[src/rtl/regfile_wb_arbiter.sv]
// Round-robin arbiter sharing the single regfile write port among NUM_REQ
// writeback sources, with a one-cycle registered write and read-port bypass flags.

module regfile_wb_lane #(
    parameter int AW      = 5,
    parameter bit LOCK_R0 = 1'b1
) (
    input  logic          valid,
    input  logic [AW-1:0] addr,
    input  logic          block,
    output logic          eligible,
    output logic          commit
);
    assign eligible = valid & ~block;
    // r0 writes are still consumed so the requester drains, but never land
    assign commit   = ~(LOCK_R0 && (addr == '0));
endmodule

module regfile_wb_arbiter #(
    parameter int DATAPATH_WIDTH     = 64,
    parameter int REGFILE_ADDR_WIDTH = 5,
    parameter int NUM_REQ            = 4,
    parameter bit LOCK_R0            = 1'b1
) (
    input  logic                                   clk,
    input  logic                                   reset,
    input  logic [NUM_REQ-1:0]                     req_valid,
    input  logic [NUM_REQ*REGFILE_ADDR_WIDTH-1:0]  req_addr,
    input  logic [NUM_REQ*DATAPATH_WIDTH-1:0]      req_data,
    output logic [NUM_REQ-1:0]                     req_ready,
    input  logic                                   wr_hold,
    output logic [REGFILE_ADDR_WIDTH-1:0]          wr_addr_out,
    output logic [DATAPATH_WIDTH-1:0]              wr_data_out,
    output logic                                   wr_en_out,
    input  logic [REGFILE_ADDR_WIDTH-1:0]          rd1_addr,
    input  logic [REGFILE_ADDR_WIDTH-1:0]          rd2_addr,
    output logic                                   byp1_hit,
    output logic                                   byp2_hit,
    output logic [DATAPATH_WIDTH-1:0]              byp_data
);
    localparam int AW = REGFILE_ADDR_WIDTH;
    localparam int DW = DATAPATH_WIDTH;
    localparam int PW = (NUM_REQ > 1) ? $clog2(NUM_REQ) : 1;

    typedef struct packed {
        logic [AW-1:0] addr;
        logic [DW-1:0] data;
    } wb_req_t;

    wb_req_t [NUM_REQ-1:0] req;
    logic [NUM_REQ-1:0]    eligible;
    logic [NUM_REQ-1:0]    commit;
    logic [PW-1:0]         rr_ptr;
    logic [PW-1:0]         grant_idx;
    logic                  grant_vld;
    logic                  wr_en_q;

    genvar g;
    generate
        for (g = 0; g < NUM_REQ; g++) begin : g_lane
            assign req[g].addr = req_addr[g*AW +: AW];
            assign req[g].data = req_data[g*DW +: DW];
            regfile_wb_lane #(.AW(AW), .LOCK_R0(LOCK_R0)) u_lane (
                .valid    (req_valid[g]),
                .addr     (req[g].addr),
                .block    (reset | wr_hold),
                .eligible (eligible[g]),
                .commit   (commit[g])
            );
        end
    endgenerate

    // First eligible requester at or after rr_ptr, wrapping around
    always_comb begin
        grant_vld = 1'b0;
        grant_idx = '0;
        for (int off = 0; off < NUM_REQ; off++) begin
            if (!grant_vld && eligible[(int'(rr_ptr) + off) % NUM_REQ]) begin
                grant_vld = 1'b1;
                grant_idx = PW'((int'(rr_ptr) + off) % NUM_REQ);
            end
        end
        req_ready = '0;
        if (grant_vld) req_ready[grant_idx] = 1'b1;
    end

    always_ff @(posedge clk) begin
        if (reset) begin
            rr_ptr      <= '0;
            wr_en_q     <= 1'b0;
            wr_addr_out <= '0;
            wr_data_out <= '0;
        end else begin
            wr_en_q <= grant_vld & commit[grant_idx];
            if (grant_vld) begin
                rr_ptr      <= (grant_idx == PW'(NUM_REQ - 1)) ? '0 : grant_idx + PW'(1);
                wr_addr_out <= req[grant_idx].addr;
                wr_data_out <= req[grant_idx].data;
            end
        end
    end

    // Gating with reset keeps an in-flight write out of the regfile when reset lands mid-write
    assign wr_en_out = wr_en_q & ~reset;
    assign byp1_hit  = wr_en_out & (rd1_addr == wr_addr_out);
    assign byp2_hit  = wr_en_out & (rd2_addr == wr_addr_out);
    assign byp_data  = wr_data_out;
endmodule

[config.mk]
export PLATFORM = asap7
export DESIGN_NAME = regfile_wb_arbiter
export DESIGN_NICKNAME = d
export VERILOG_FILES = /design/src/rtl/regfile_wb_arbiter.sv
export SDC_FILE = /design/constraint.sdc
export NUM_CORES = 1
export LEC_CHECK = 0
export BUFFER_PORTS_ARGS = -buffer_cell BUFx2_ASAP7_75t_R
export CAP_MARGIN = 0
export CORE_UTILIZATION = 40
export CORNER = TC
export DETAILED_ROUTE_END_ITERATION = 10
export PLACE_DENSITY = 0.87
export SETUP_SLACK_MARGIN = 15.0
export SKIP_LAST_GASP = 1
export SLEW_MARGIN = 30
export SYNTH_ARGS = -nofsm -noshare
export SYNTH_HDL_FRONTEND = slang
export SYNTH_HIERARCHICAL = 1
export SYNTH_MINIMUM_KEEP_SIZE = 0
export SYNTH_SLANG_ARGS = --single-unit
export TNS_END_PERCENT = 5
[constraint.sdc]
# times in ps, capacitances in fF
create_clock -name clk -period 480 [get_ports clk]
set_input_delay 96 -clock clk [delete_from_list [all_inputs] [get_ports clk]]
set_output_delay 96 -clock clk [all_outputs]
set_load 2 [all_outputs]
==> qor.log, run 1 <==
[outcome] outcome complete, but fails checks
[outcome] violations in the final reports max-slew violations
[global_route] first-pass GRT wire length 3765 um
[synthesis] post-synthesis async set-or-reset flop share 0%
[placement] RePlAce Congestion 0.6094
[cts] clock insertion delay at the later pin of the skew report 62 ps
[final_layout] Antenna Cells 0
[cts] maximum buffer depth of the clock tree 2
[cts] Post-CTS Resized 0
[route] remaining antenna violation count 0
[synthesis] Primary FF master, synth DFFHQNx1
[final_layout] commonest non-fill, non-tap cell in the layout BUFx2
[die] DIE WIDTH 15.67 um
[critical_path] combined buffer and inverter count along the critical path 4
[route] WL/cell 2.422 um
[cts] number of buffers inserted for hold repair after clock tree synthesis 0
[cts] TritonCTS sink count 72
[sta] skew final 3.259 ps
[synthesis] Mapped Nets 907
[route] Initial DRT Pass Iterations 4
[synthesis] post-synthesis average cell area 0.1218 um^2
[critical_path] required time at the worst-slack endpoint 384 ps
[route] top layer reached by signal wires M5
[critical_path] slowest cell delay on critical path 33 ps
[placement] HPWL after detailed placement 2047 um
[synthesis] total standard cell area after synthesis 74.77 um^2
[route] wire length on M4 426 um
[synthesis] number of synthesized register bits 72
[die] Die Footprint 245.6 um^2
[pwr] proportion of power drawn by the clock network 21.9%
[die] row count 50
[sta] setup TNS 0 ps
[final_layout] synth-to-layout area growth 36.29%
[die] core area 183.7 um^2
[route] routed length on M3 1041 um
[cts] number of setup buffers added after CTS 0
[sta] slew at the pin with the worst max-slew slack 331.0 ps
[pwr] IR drop worst, VDD 1.965 mV
[route] Remaining DRCs 0
[pwr] total chip power 591.4 uW
[pwr] cell internal power dissipation 400.1 uW
[placement] Port Buffer Count 432
[route] wire length reported by the detailed router 2533 um
[die] initial cell density of the core 40.70%
[sta] final critical-path required period 401.9 ps
[critical_path] start-to-end type of the worst setup path in -> out
[synthesis] Cell variety after synth 32
[pwr] Cell Pwr Density 5803 mW/mm^2
[cts] number of buffers inserted during clock tree synthesis 9
[sta] relative slew slack -3.446%
[sta] final clock period utilization by the worst path 83.72%
[sta] final setup violating endpoints 0
[cts] CTS tree built
[critical_path] peak fanout along the critical path 8
[final_layout] Filler cells 959
[die] num ports 433
[critical_path] critical path launch point type primary input
[sta] Final Hold Fails 0
[pwr] share of power burned in registers 37.5%
[sta] RSZ-0062 raised after global routing no
[final_layout] fraction of layout cells with a size suffix above 1 65.96%
[die] height of the die 15.67 um
[global_route] largest net degree at the start of global routing 73
[global_route] remaining global-route overflow 0
[global_route] number of global-route vias before repair 7426
[route] Starting DRT DRC Count 181
[critical_path] kind of end point of the critical path output pin
[critical_path] critical path cell sequence BUFx3 -> OR2x2 -> INVx1 -> AND2x2 -> INVx1 -> AO22x1 -> AO21x1 -> AND2x2 -> BUFx2
[critical_path] standard cell with the maximum stage delay on the critical path AO22x1
[run] max_cap viols 0
[cts] clock transition time at the flip-flop clock pins of the worst setup and hold paths 26 ps
[pwr] Logic pwr share 40.5%
[route] vias per cell 7.277
[pwr] LEAKAGE 89.99 nW
[sta] maximum frequency from static timing analysis 2488 MHz
[final_layout] Net count, final 1234
[route] total number of vias 7612
[final_layout] highest-count cells in the layout ignoring fill and taps 434 x BUFx2, 78 x INVx1, 75 x OA21x2, 75 x AO21x1, 72 x DFFHQNx1
[synthesis] total of warnings raised by yosys 36
[synthesis] proportion of synthesized chip area in sequential cells 28.08%
[critical_path] cell class contributing the biggest share of worst-path delay simple AND/OR/NAND/NOR gates
[route] M2 layer wirelength in the final routing 771 um
[min_path] Tightest Hold Check Type reg -> reg
[pwr] switching component of the power 191.2 uW
[global_route] Total Routing Usage GR 12.06%
[cts] H-tree level count 3
[cts] clock tree root buffer cell BUFx4
[sta] Slew Viols, Final 14
[critical_path] Arr. time, crit path 306 ps
[pwr] Switching Fraction 32.34%
[sta] hold_ws 68.95 ps
[synthesis] gate count of the mapped netlist 614
## cell usage after synthesis, types with 2 or more instances
master    number  area (um^2)
INVx1         78        3.412
AO21x1        75        6.561
OR5x1          4       0.4666
AO222x2       71        12.42
BUFx3         14        1.225
AND3x1         3       0.2624
AOI21x1       71        8.281
AO32x1         2       0.2333
AOI211x1       2       0.3499
OAI22x1        2       0.2916
DFFHQNx1      72        21.00
AND2x2         9       0.7873
BUFx6f         9        1.312
NAND2x1        4       0.3499
OA21x2        75        7.655
BUFx2        100        7.290
XOR2x2         3       0.4811
OAI21x1        2       0.2333
OA211x2        2       0.2333
NOR2x1         4       0.3499
## sequential cells by signal, indices dropped and copies added (netlist names)
| name | flops |
|---|---|
| byp_data | 64 |
| rr_ptr | 2 |
| wr_addr_out | 5 |
| wr_en_q | 1 |
## stage by stage
| stage | instance area (um^2) | cells | util [%] | setup slack (ps) |
|---|---|---|---|---|
| floorplan | 74.77 | 614 | - | 21.33 |
| global placement | 100.1 | 1030 | 54.48 | 75.80 |
| detailed placement | 100.1 | 1030 | 54.48 | 73.35 |
| CTS | 101.9 | 1046 | 55.47 | 80.82 |
| global route | 101.9 | 1046 | 55.47 | 73.98 |
| finish | 101.9 | 1046 | 55.47 | 78.14 |
## kinds of logic (layout without fill, tap and decap cells)
group / Yosys count / after routing / share of synthesized area, %
compound gates: 304 / 304 / 48.91
xor+xnor: 4 / 4 / 0.8580
buf+inv: 204 / 536 / 18.33
flops: 72 / 72 / 28.08
simple gates: 30 / 30 / 3.822
## power by group through the flow
| stage | Sequential [mW] | Clock [mW] | Combinational, mW |
|---|---|---|---|
| detailed placement | 0.229 | 0 | 0.238 |
| global route | 0.223 | 0.137 | 0.248 |
| global placement | 0.229 | 0 | 0.236 |
| finish | 0.222 | 0.130 | 0.240 |
| floorplan | 0.225 | 0 | 0.171 |
| CTS | 0.222 | 0.132 | 0.238 |
## worst register-to-register path, stage by stage, from the launching register on
cell	delay, ps
DFFHQNx1	92
INVx1	44
AO21x1	31
AND3x1	21
BUFx6f	34
AO222x2	123
OA21x2	25
## final cells by class
cell class | count | area (um^2) | share of cell area [%]
Timing Repair Buffer | 441 | 32.59 | 31.98
Inverter | 79 | 3.499 | 3.434
Clock buffer | 15 | 1.750 | 1.717
Tap cell | 100 | 2.916 | 2.862
Sequential cell | 72 | 21.00 | 20.60
Clock inverter | 1 | 0.07290 | 0.07154
Multi-Input combinational cell | 338 | 40.08 | 39.33
## final timing paths
path / from / to / slack [ps] / depth (start not counted)
worst min register to register: byp_data[41]$_SDFFE_PP0P_ / byp_data[41]$_SDFFE_PP0P_ / 69 / 2
worst max-delay path: reset / req_ready[0] / 78 / 9
worst max register to register: rr_ptr[1]$_SDFFE_PP0P_ / byp_data[27]$_SDFFE_PP0P_ / 107 / 6
worst min-delay path: byp_data[41]$_SDFFE_PP0P_ / byp_data[41]$_SDFFE_PP0P_ / 69 / 2
## layer usage
metal	up-vias	GRT usage (%)
M1	2848	-
M2	3760	24.12
M3	738	21.33
M4	266	6.682
M5	0	7.717
M6	0	0
M7	-	0
Power figures use the tool's default switching activity.
==> run 2: changes to the inputs <==
Settings changed: CORE_UTILIZATION 40 to 39, PLACE_DENSITY 0.87 to 0.88.
Clock period 480 ps to 349 ps, I/O delays scaled along.
==> qor.log, run 2 (synthesis gave the netlist of run 1 again) <==
[outcome] outcome completed
[route] Starting DRT DRC Count 173 [-4.4%]
[final_layout] commonest non-fill, non-tap cell in the layout BUFx2
[sta] relative slew slack 62.12% [+66 points]
[placement] HPWL after detailed placement 2196 um [+7.3%]
[final_layout] highest-count cells in the layout ignoring fill and taps 431 x BUFx2, 75 x OA21x2, 75 x AO21x1
[critical_path] start-to-end type of the worst setup path in -> out
[sta] final setup violating endpoints 0 [unchanged]
[die] DIE WIDTH 15.85 um [+1.1%]
[route] Initial DRT Pass Iterations 3 [-1]
[die] Die Footprint 251.1 um^2 [+2.2%]
[critical_path] critical path cell sequence BUFx3 -> OR2x6 -> INVx2 -> AND2x4 -> BUFx6f -> NOR2x1 -> OA21x2 -> AO21x1 -> AND2x2 -> BUFx6f
[route] vias per cell 7.262 [-0.21%]
[pwr] LEAKAGE 98.83 nW [+9.8%]
[sta] RSZ-0062 raised after global routing yes
[critical_path] Arr. time, crit path 263 ps [-43 ps]
[global_route] first-pass GRT wire length 3811 um [+1.2%]
[sta] hold_ws 43.54 ps [-25.41 ps]
[final_layout] fraction of layout cells with a size suffix above 1 67.83% [+1.9 points]
[sta] Slew Viols, Final 0 [-14]
[placement] Port Buffer Count 432 [unchanged]
[final_layout] Largest register FFs 64 [unchanged]
[placement] RePlAce Congestion 0.6038 [-0.92%]
[global_route] remaining global-route overflow 0 [unchanged]
[cts] maximum buffer depth of the clock tree 2 [unchanged]
[pwr] IR drop worst, VDD 2.285 mV [+16%]
[route] WL/cell 2.448 um [+1.1%]
[die] initial cell density of the core 40.22% [-0.48 points]
[critical_path] combined buffer and inverter count along the critical path 4 [unchanged]
[final_layout] final non-filler cell area 106.8 um^2 [+4.8%]
[run] max_cap viols 0 [unchanged]
[die] row count 50 [unchanged]
[sta] Final Hold Fails 0 [unchanged]
[placement] DP Area 102.9 um^2 [+2.8%]
[global_route] number of global-route vias before repair 7555 [+1.7%]
[min_path] Tightest Hold Check Type in -> reg
[critical_path] slowest cell delay on critical path 29 ps [-4 ps]
[route] wire length reported by the detailed router 2634 um [+4.0%]
[cts] clock insertion delay at the later pin of the skew report 62 ps [about the same]
[critical_path] standard cell with the maximum stage delay on the critical path OR2x6
[global_route] Total Routing Usage GR 12.02% [-0.044 points]
[cts] number of buffers inserted for hold repair after clock tree synthesis 0 [unchanged]
[final_layout] Filler cells 916 [-4.5%]
[die] core area 185.9 um^2 [+1.2%]
[pwr] total chip power 857.0 uW [+45%]
[sta] final clock period utilization by the worst path 95.37%
[die] num ports 433 [unchanged]
[route] remaining antenna violation count 0 [unchanged]
[critical_path] critical path launch point type primary input
[critical_path] kind of end point of the critical path output pin
[sta] maximum frequency from static timing analysis 3004 MHz
[global_route] largest net degree at the start of global routing 73 [unchanged]
[critical_path] cell class contributing the biggest share of worst-path delay simple AND/OR/NAND/NOR gates
[die] height of the die 15.85 um [+1.1%]
[cts] clock tree root buffer cell BUFx4
[sta] skew final 3.635 ps [+0.3759 ps]
[sta] final critical-path required period 332.8 ps
[final_layout] Net count, final 1265 [+2.5%]
[route] Remaining DRCs 0 [unchanged]
[critical_path] required time at the worst-slack endpoint 279 ps [-105 ps]
[final_layout] sequential standard cell area 21.04 um^2 [+0.21%]
[pwr] Cell Pwr Density 8021 mW/mm^2 [+38%]
[final_layout] Antenna Cells 0 [unchanged]
[cts] clock transition time at the flip-flop clock pins of the worst setup and hold paths 26 ps [about the same]
[final_layout] synth-to-layout area growth 42.90%
[cts] H-tree level count 3 [unchanged]
[critical_path] Crit path top cell by count BUFx6f
[cts] TritonCTS sink count 72 [unchanged]
[route] total number of vias 7814 [+2.7%]
[cts] CTS tree built
[final_layout] area used by multi-input combinational logic 40.28 um^2 [+0.51%]
[final_layout] final core utilization 57.47% [+2.0 points]
[critical_path] peak fanout along the critical path 4 [-4]
[sta] slew at the pin with the worst max-slew slack 121.2 ps [-209.8 ps]
[cts] number of buffers inserted during clock tree synthesis 9 [unchanged]
[run 2: cell types whose count changed in the layout (fill, tap and decap cells not counted), moves of 4 or more]
cell    delta
INVx1      -5
BUFx3     +17
BUFx6f    +13
INVx2      +4
[run 2: worst reg2reg max path: stages (launching register included)]
cell and delay (ps):
DFFHQNx2 80, INVx4 17, AO21x1 25, AO32x2 38, BUFx3 26, BUFx6f 26, AO222x2 68, OA21x2 24
[run 2: final timing paths]
kind,to,slack (ps),depth (start not counted),from
worst max-delay path,req_ready[0],16,10,reset
worst min-delay path,byp_data[3]$_SDFFE_PP0P_,44,3,req_data[3]
worst max register to register,byp_data[20]$_SDFFE_PP0P_,39,7,rr_ptr[0]$_SDFFE_PP0P_
worst min register to register,byp_data[3]$_SDFFE_PP0P_,68,2,byp_data[3]$_SDFFE_PP0P_
[run 2: stage by stage]
stage / TNS, ps / setup slack [ps] / cells
2_1_floorplan: -947.5 / -13.48 / 614
3_3_place_gp: -330.1 / -10.23 / 1054
3_5_place_dp: -512.2 / -11.58 / 1054
4_1_cts: 0 / 7.160 / 1070
5_1_grt: 0 / 12.54 / 1076
6_report: 0 / 16.15 / 1076
[run 2: final cells by class]
type                    instances  share of cell area [%]
flip-flops and latches         72                   19.69
multi-input cells             338                   37.70
clock buffers                  15                   1.979
inverters                      79                   3.357
well taps                     100                   2.729
repair buffers                472                   34.54
[run 2: routing by layer]
| metal | wire length (um) | up-vias | track usage [%] |
|---|---|---|---|
| M4 | 460 | 277 | 6.249 |
| M6 | 0 | 6 | 0 |
| M5 | 312 | 6 | 7.898 |
| M7 | 0 | - | 0 |
| M3 | 1067 | 765 | 21.23 |
| M1 | - | 2909 | - |
| M2 | 792 | 3851 | 24.33 |
[run 2: what timing repair did]
action                     in CTS  in global routing
gates cloned                    0                  0
setup buffers                   1                  4
pin swaps                       2                  3
resized for setup               6                 11
setup endpoints to repair       4                  4
[run 2: where the power goes]
part | internal [mW] | switching (mW)
logic | 0.189 | 0.158
clock network | 0.116 | 0.0884
registers | 0.281 | 0.0241
total | 0.586 | 0.271
==> run 3: changes to the inputs <==
Settings changed: RECOVER_POWER from default to 100.
==> qor.log, run 3 (synthesis gave the netlist of run 1 again) <==
[sta] maximum frequency from static timing analysis 2966 MHz [-1.3%]
[die] row count 50 [unchanged]
[die] num ports 433 [unchanged]
[route] remaining antenna violation count 0 [unchanged]
[final_layout] number of cells in the finished layout apart from fillers 1076 [unchanged]
[final_layout] commonest non-fill, non-tap cell in the layout BUFx2
[sta] RSZ-0062 raised after global routing yes
[sta] final critical-path required period 337.2 ps [+4.350 ps]
[sta] final clock period utilization by the worst path 96.62% [+1.2 points]
[sta] relative slew slack 67.45% [+5.3 points]
[final_layout] Net count, final 1265 [unchanged]
[final_layout] final non-filler cell area 106.7 um^2 [-0.18%]
[global_route] first-pass GRT wire length 3811 um [unchanged]
[cts] CTS tree built
[critical_path] kind of end point of the critical path output pin
[cts] H-tree level count 3 [unchanged]
[sta] skew final 3.766 ps [+0.1306 ps]
[min_path] Tightest Hold Check Type in -> reg
[cts] clock tree root buffer cell BUFx4
[placement] dpl ws -11.58 ps [unchanged]
[route] Starting DRT DRC Count 185 [+6.9%]
[route] vias per cell 7.216 [-0.64%]
[outcome] outcome completed
[route] total number of vias 7764 [-0.64%]
[cts] clock transition time at the flip-flop clock pins of the worst setup and hold paths 26 ps [about the same]
[final_layout] Antenna Cells 0 [unchanged]
[die] height of the die 15.85 um [unchanged]
[pwr] LEAKAGE 98.32 nW [-0.52%]
[critical_path] critical path launch point type primary input
[die] Die Footprint 251.1 um^2 [unchanged]
[placement] HPWL after detailed placement 2196 um [unchanged]
[final_layout] highest-count cells in the layout ignoring fill and taps 438 x BUFx2, 75 x OA21x2, 75 x AO21x1
[route] Initial DRT Pass Iterations 3 [unchanged]
[final_layout] fraction of layout cells with a size suffix above 1 67.83% [unchanged]
[placement] placed cells 1054 [unchanged]
[sta] Slew Viols, Final 0 [unchanged]
[cts] clock insertion delay at the later pin of the skew report 62 ps [about the same]
[cts] number of buffers inserted during clock tree synthesis 9 [unchanged]
[final_layout] Largest register FFs 64 [unchanged]
[run] max_cap viols 0 [unchanged]
[critical_path] start-to-end type of the worst setup path in -> out
[cts] TritonCTS sink count 72 [unchanged]
[final_layout] Filler cells 922 [+0.66%]
[placement] DP Area 102.9 um^2 [unchanged]
[global_route] Total Routing Usage GR 12.02% [unchanged]
[route] Remaining DRCs 0 [unchanged]
[placement] RePlAce Congestion 0.6038 [unchanged]
[global_route] number of global-route vias before repair 7555 [unchanged]
[pwr] Cell Pwr Density 8022 mW/mm^2 [about the same]
[global_route] largest net degree at the start of global routing 73 [unchanged]
[sta] Final Hold Fails 0 [unchanged]
[final_layout] synth-to-layout area growth 42.65%
[route] wire length reported by the detailed router 2626 um [-0.30%]
[critical_path] required time at the worst-slack endpoint 279 ps [about the same]
[placement] Port Buffer Count 432 [unchanged]
[global_route] remaining global-route overflow 0 [unchanged]
[cts] maximum buffer depth of the clock tree 2 [unchanged]
[sta] slew at the pin with the worst max-slew slack 104.2 ps [-17.04 ps]
[sta] min setup slack post-route 11.80 ps [-4.350 ps]
[die] initial cell density of the core 40.22% [unchanged]
[die] DIE WIDTH 15.85 um [unchanged]
[pwr] IR drop worst, VDD 2.281 mV [-0.16%]
[critical_path] peak fanout along the critical path 4 [unchanged]
[die] core area 185.9 um^2 [unchanged]
[critical_path] Arr. time, crit path 267 ps [+4 ps]
[route] WL/cell 2.441 um [-0.30%]
[sta] final setup violating endpoints 0 [unchanged]
## run 3: cell types whose count changed in the layout (fill, tap and decap cells not counted)
| cell | previous run | this run |
|---|---|---|
| OR2x6 | 1 | 0 |
| OR2x2 | 0 | 1 |
| BUFx3 | 22 | 15 |
| BUFx2 | 431 | 438 |
## run 3: power breakdown
| group | switching, mW | internal (mW) | total [mW] |
|---|---|---|---|
| combinational | 0.158 | 0.188 | 0.346 |
| sequential | 0.0241 | 0.281 | 0.305 |
| clock | 0.0884 | 0.116 | 0.205 |
## run 3: metrics by stage
step | utilization (%) | TNS (ps) | hold WS, ps | power [mW]
final | 57.37 | 0 | 43.34 | 0.8556
after global routing | 57.37 | 0 | 38.83 | 0.8798
after CTS | 56.60 | 0 | 41.45 | 0.8530
after detailed placement | 55.34 | -512.2 | 68.63 | 0.6555
after global placement | 55.34 | -330.1 | 68.55 | 0.6517
after floorplan | - | -947.5 | 65.89 | 0.5473
## run 3: worst paths after layout
check,start,to,slack (ps),cells past startpoint
max,reset,req_ready[0],12,10
min reg2reg,byp_data[3]$_SDFFE_PP0P_,byp_data[3]$_SDFFE_PP0P_,68,2
min,req_data[3],byp_data[3]$_SDFFE_PP0P_,43,3
max reg2reg,rr_ptr[0]$_SDFFE_PP0P_,byp_data[20]$_SDFFE_PP0P_,35,7
## run 3: metal layers
layer	up-vias	track usage, %	wire (um)
M7	-	0	0
M6	6	0	0
M5	6	7.898	315
M4	277	6.249	469
M3	776	21.23	1061
M2	3790	24.33	779
M1	2909	-	-
## run 3: cell type report
class,instances,area (um^2),area share [%]
repair buffers,472,36.80,34.50
clock buffers,15,2.114,1.982
flip-flops and latches,72,21.04,19.73
inverters,79,3.587,3.363
multi-input cells,338,40.20,37.69
well taps,100,2.916,2.734
## run 3: critical path, stage by stage
cell	delay, ps
BUFx3	17
OR2x2	31
INVx2	10
AND2x4	21
BUFx6f	17
NOR2x1	12
OA21x2	25
AO21x1	23
AND2x2	21
BUFx6f	18
## run 3: timing repair
action / CTS / global route
endpoints found under the setup margin: 4 / 4
hold buffers: 0 / 0
pin swaps: 2 / 3
gates resized for setup: 6 / 11
setup buffers: 1 / 4
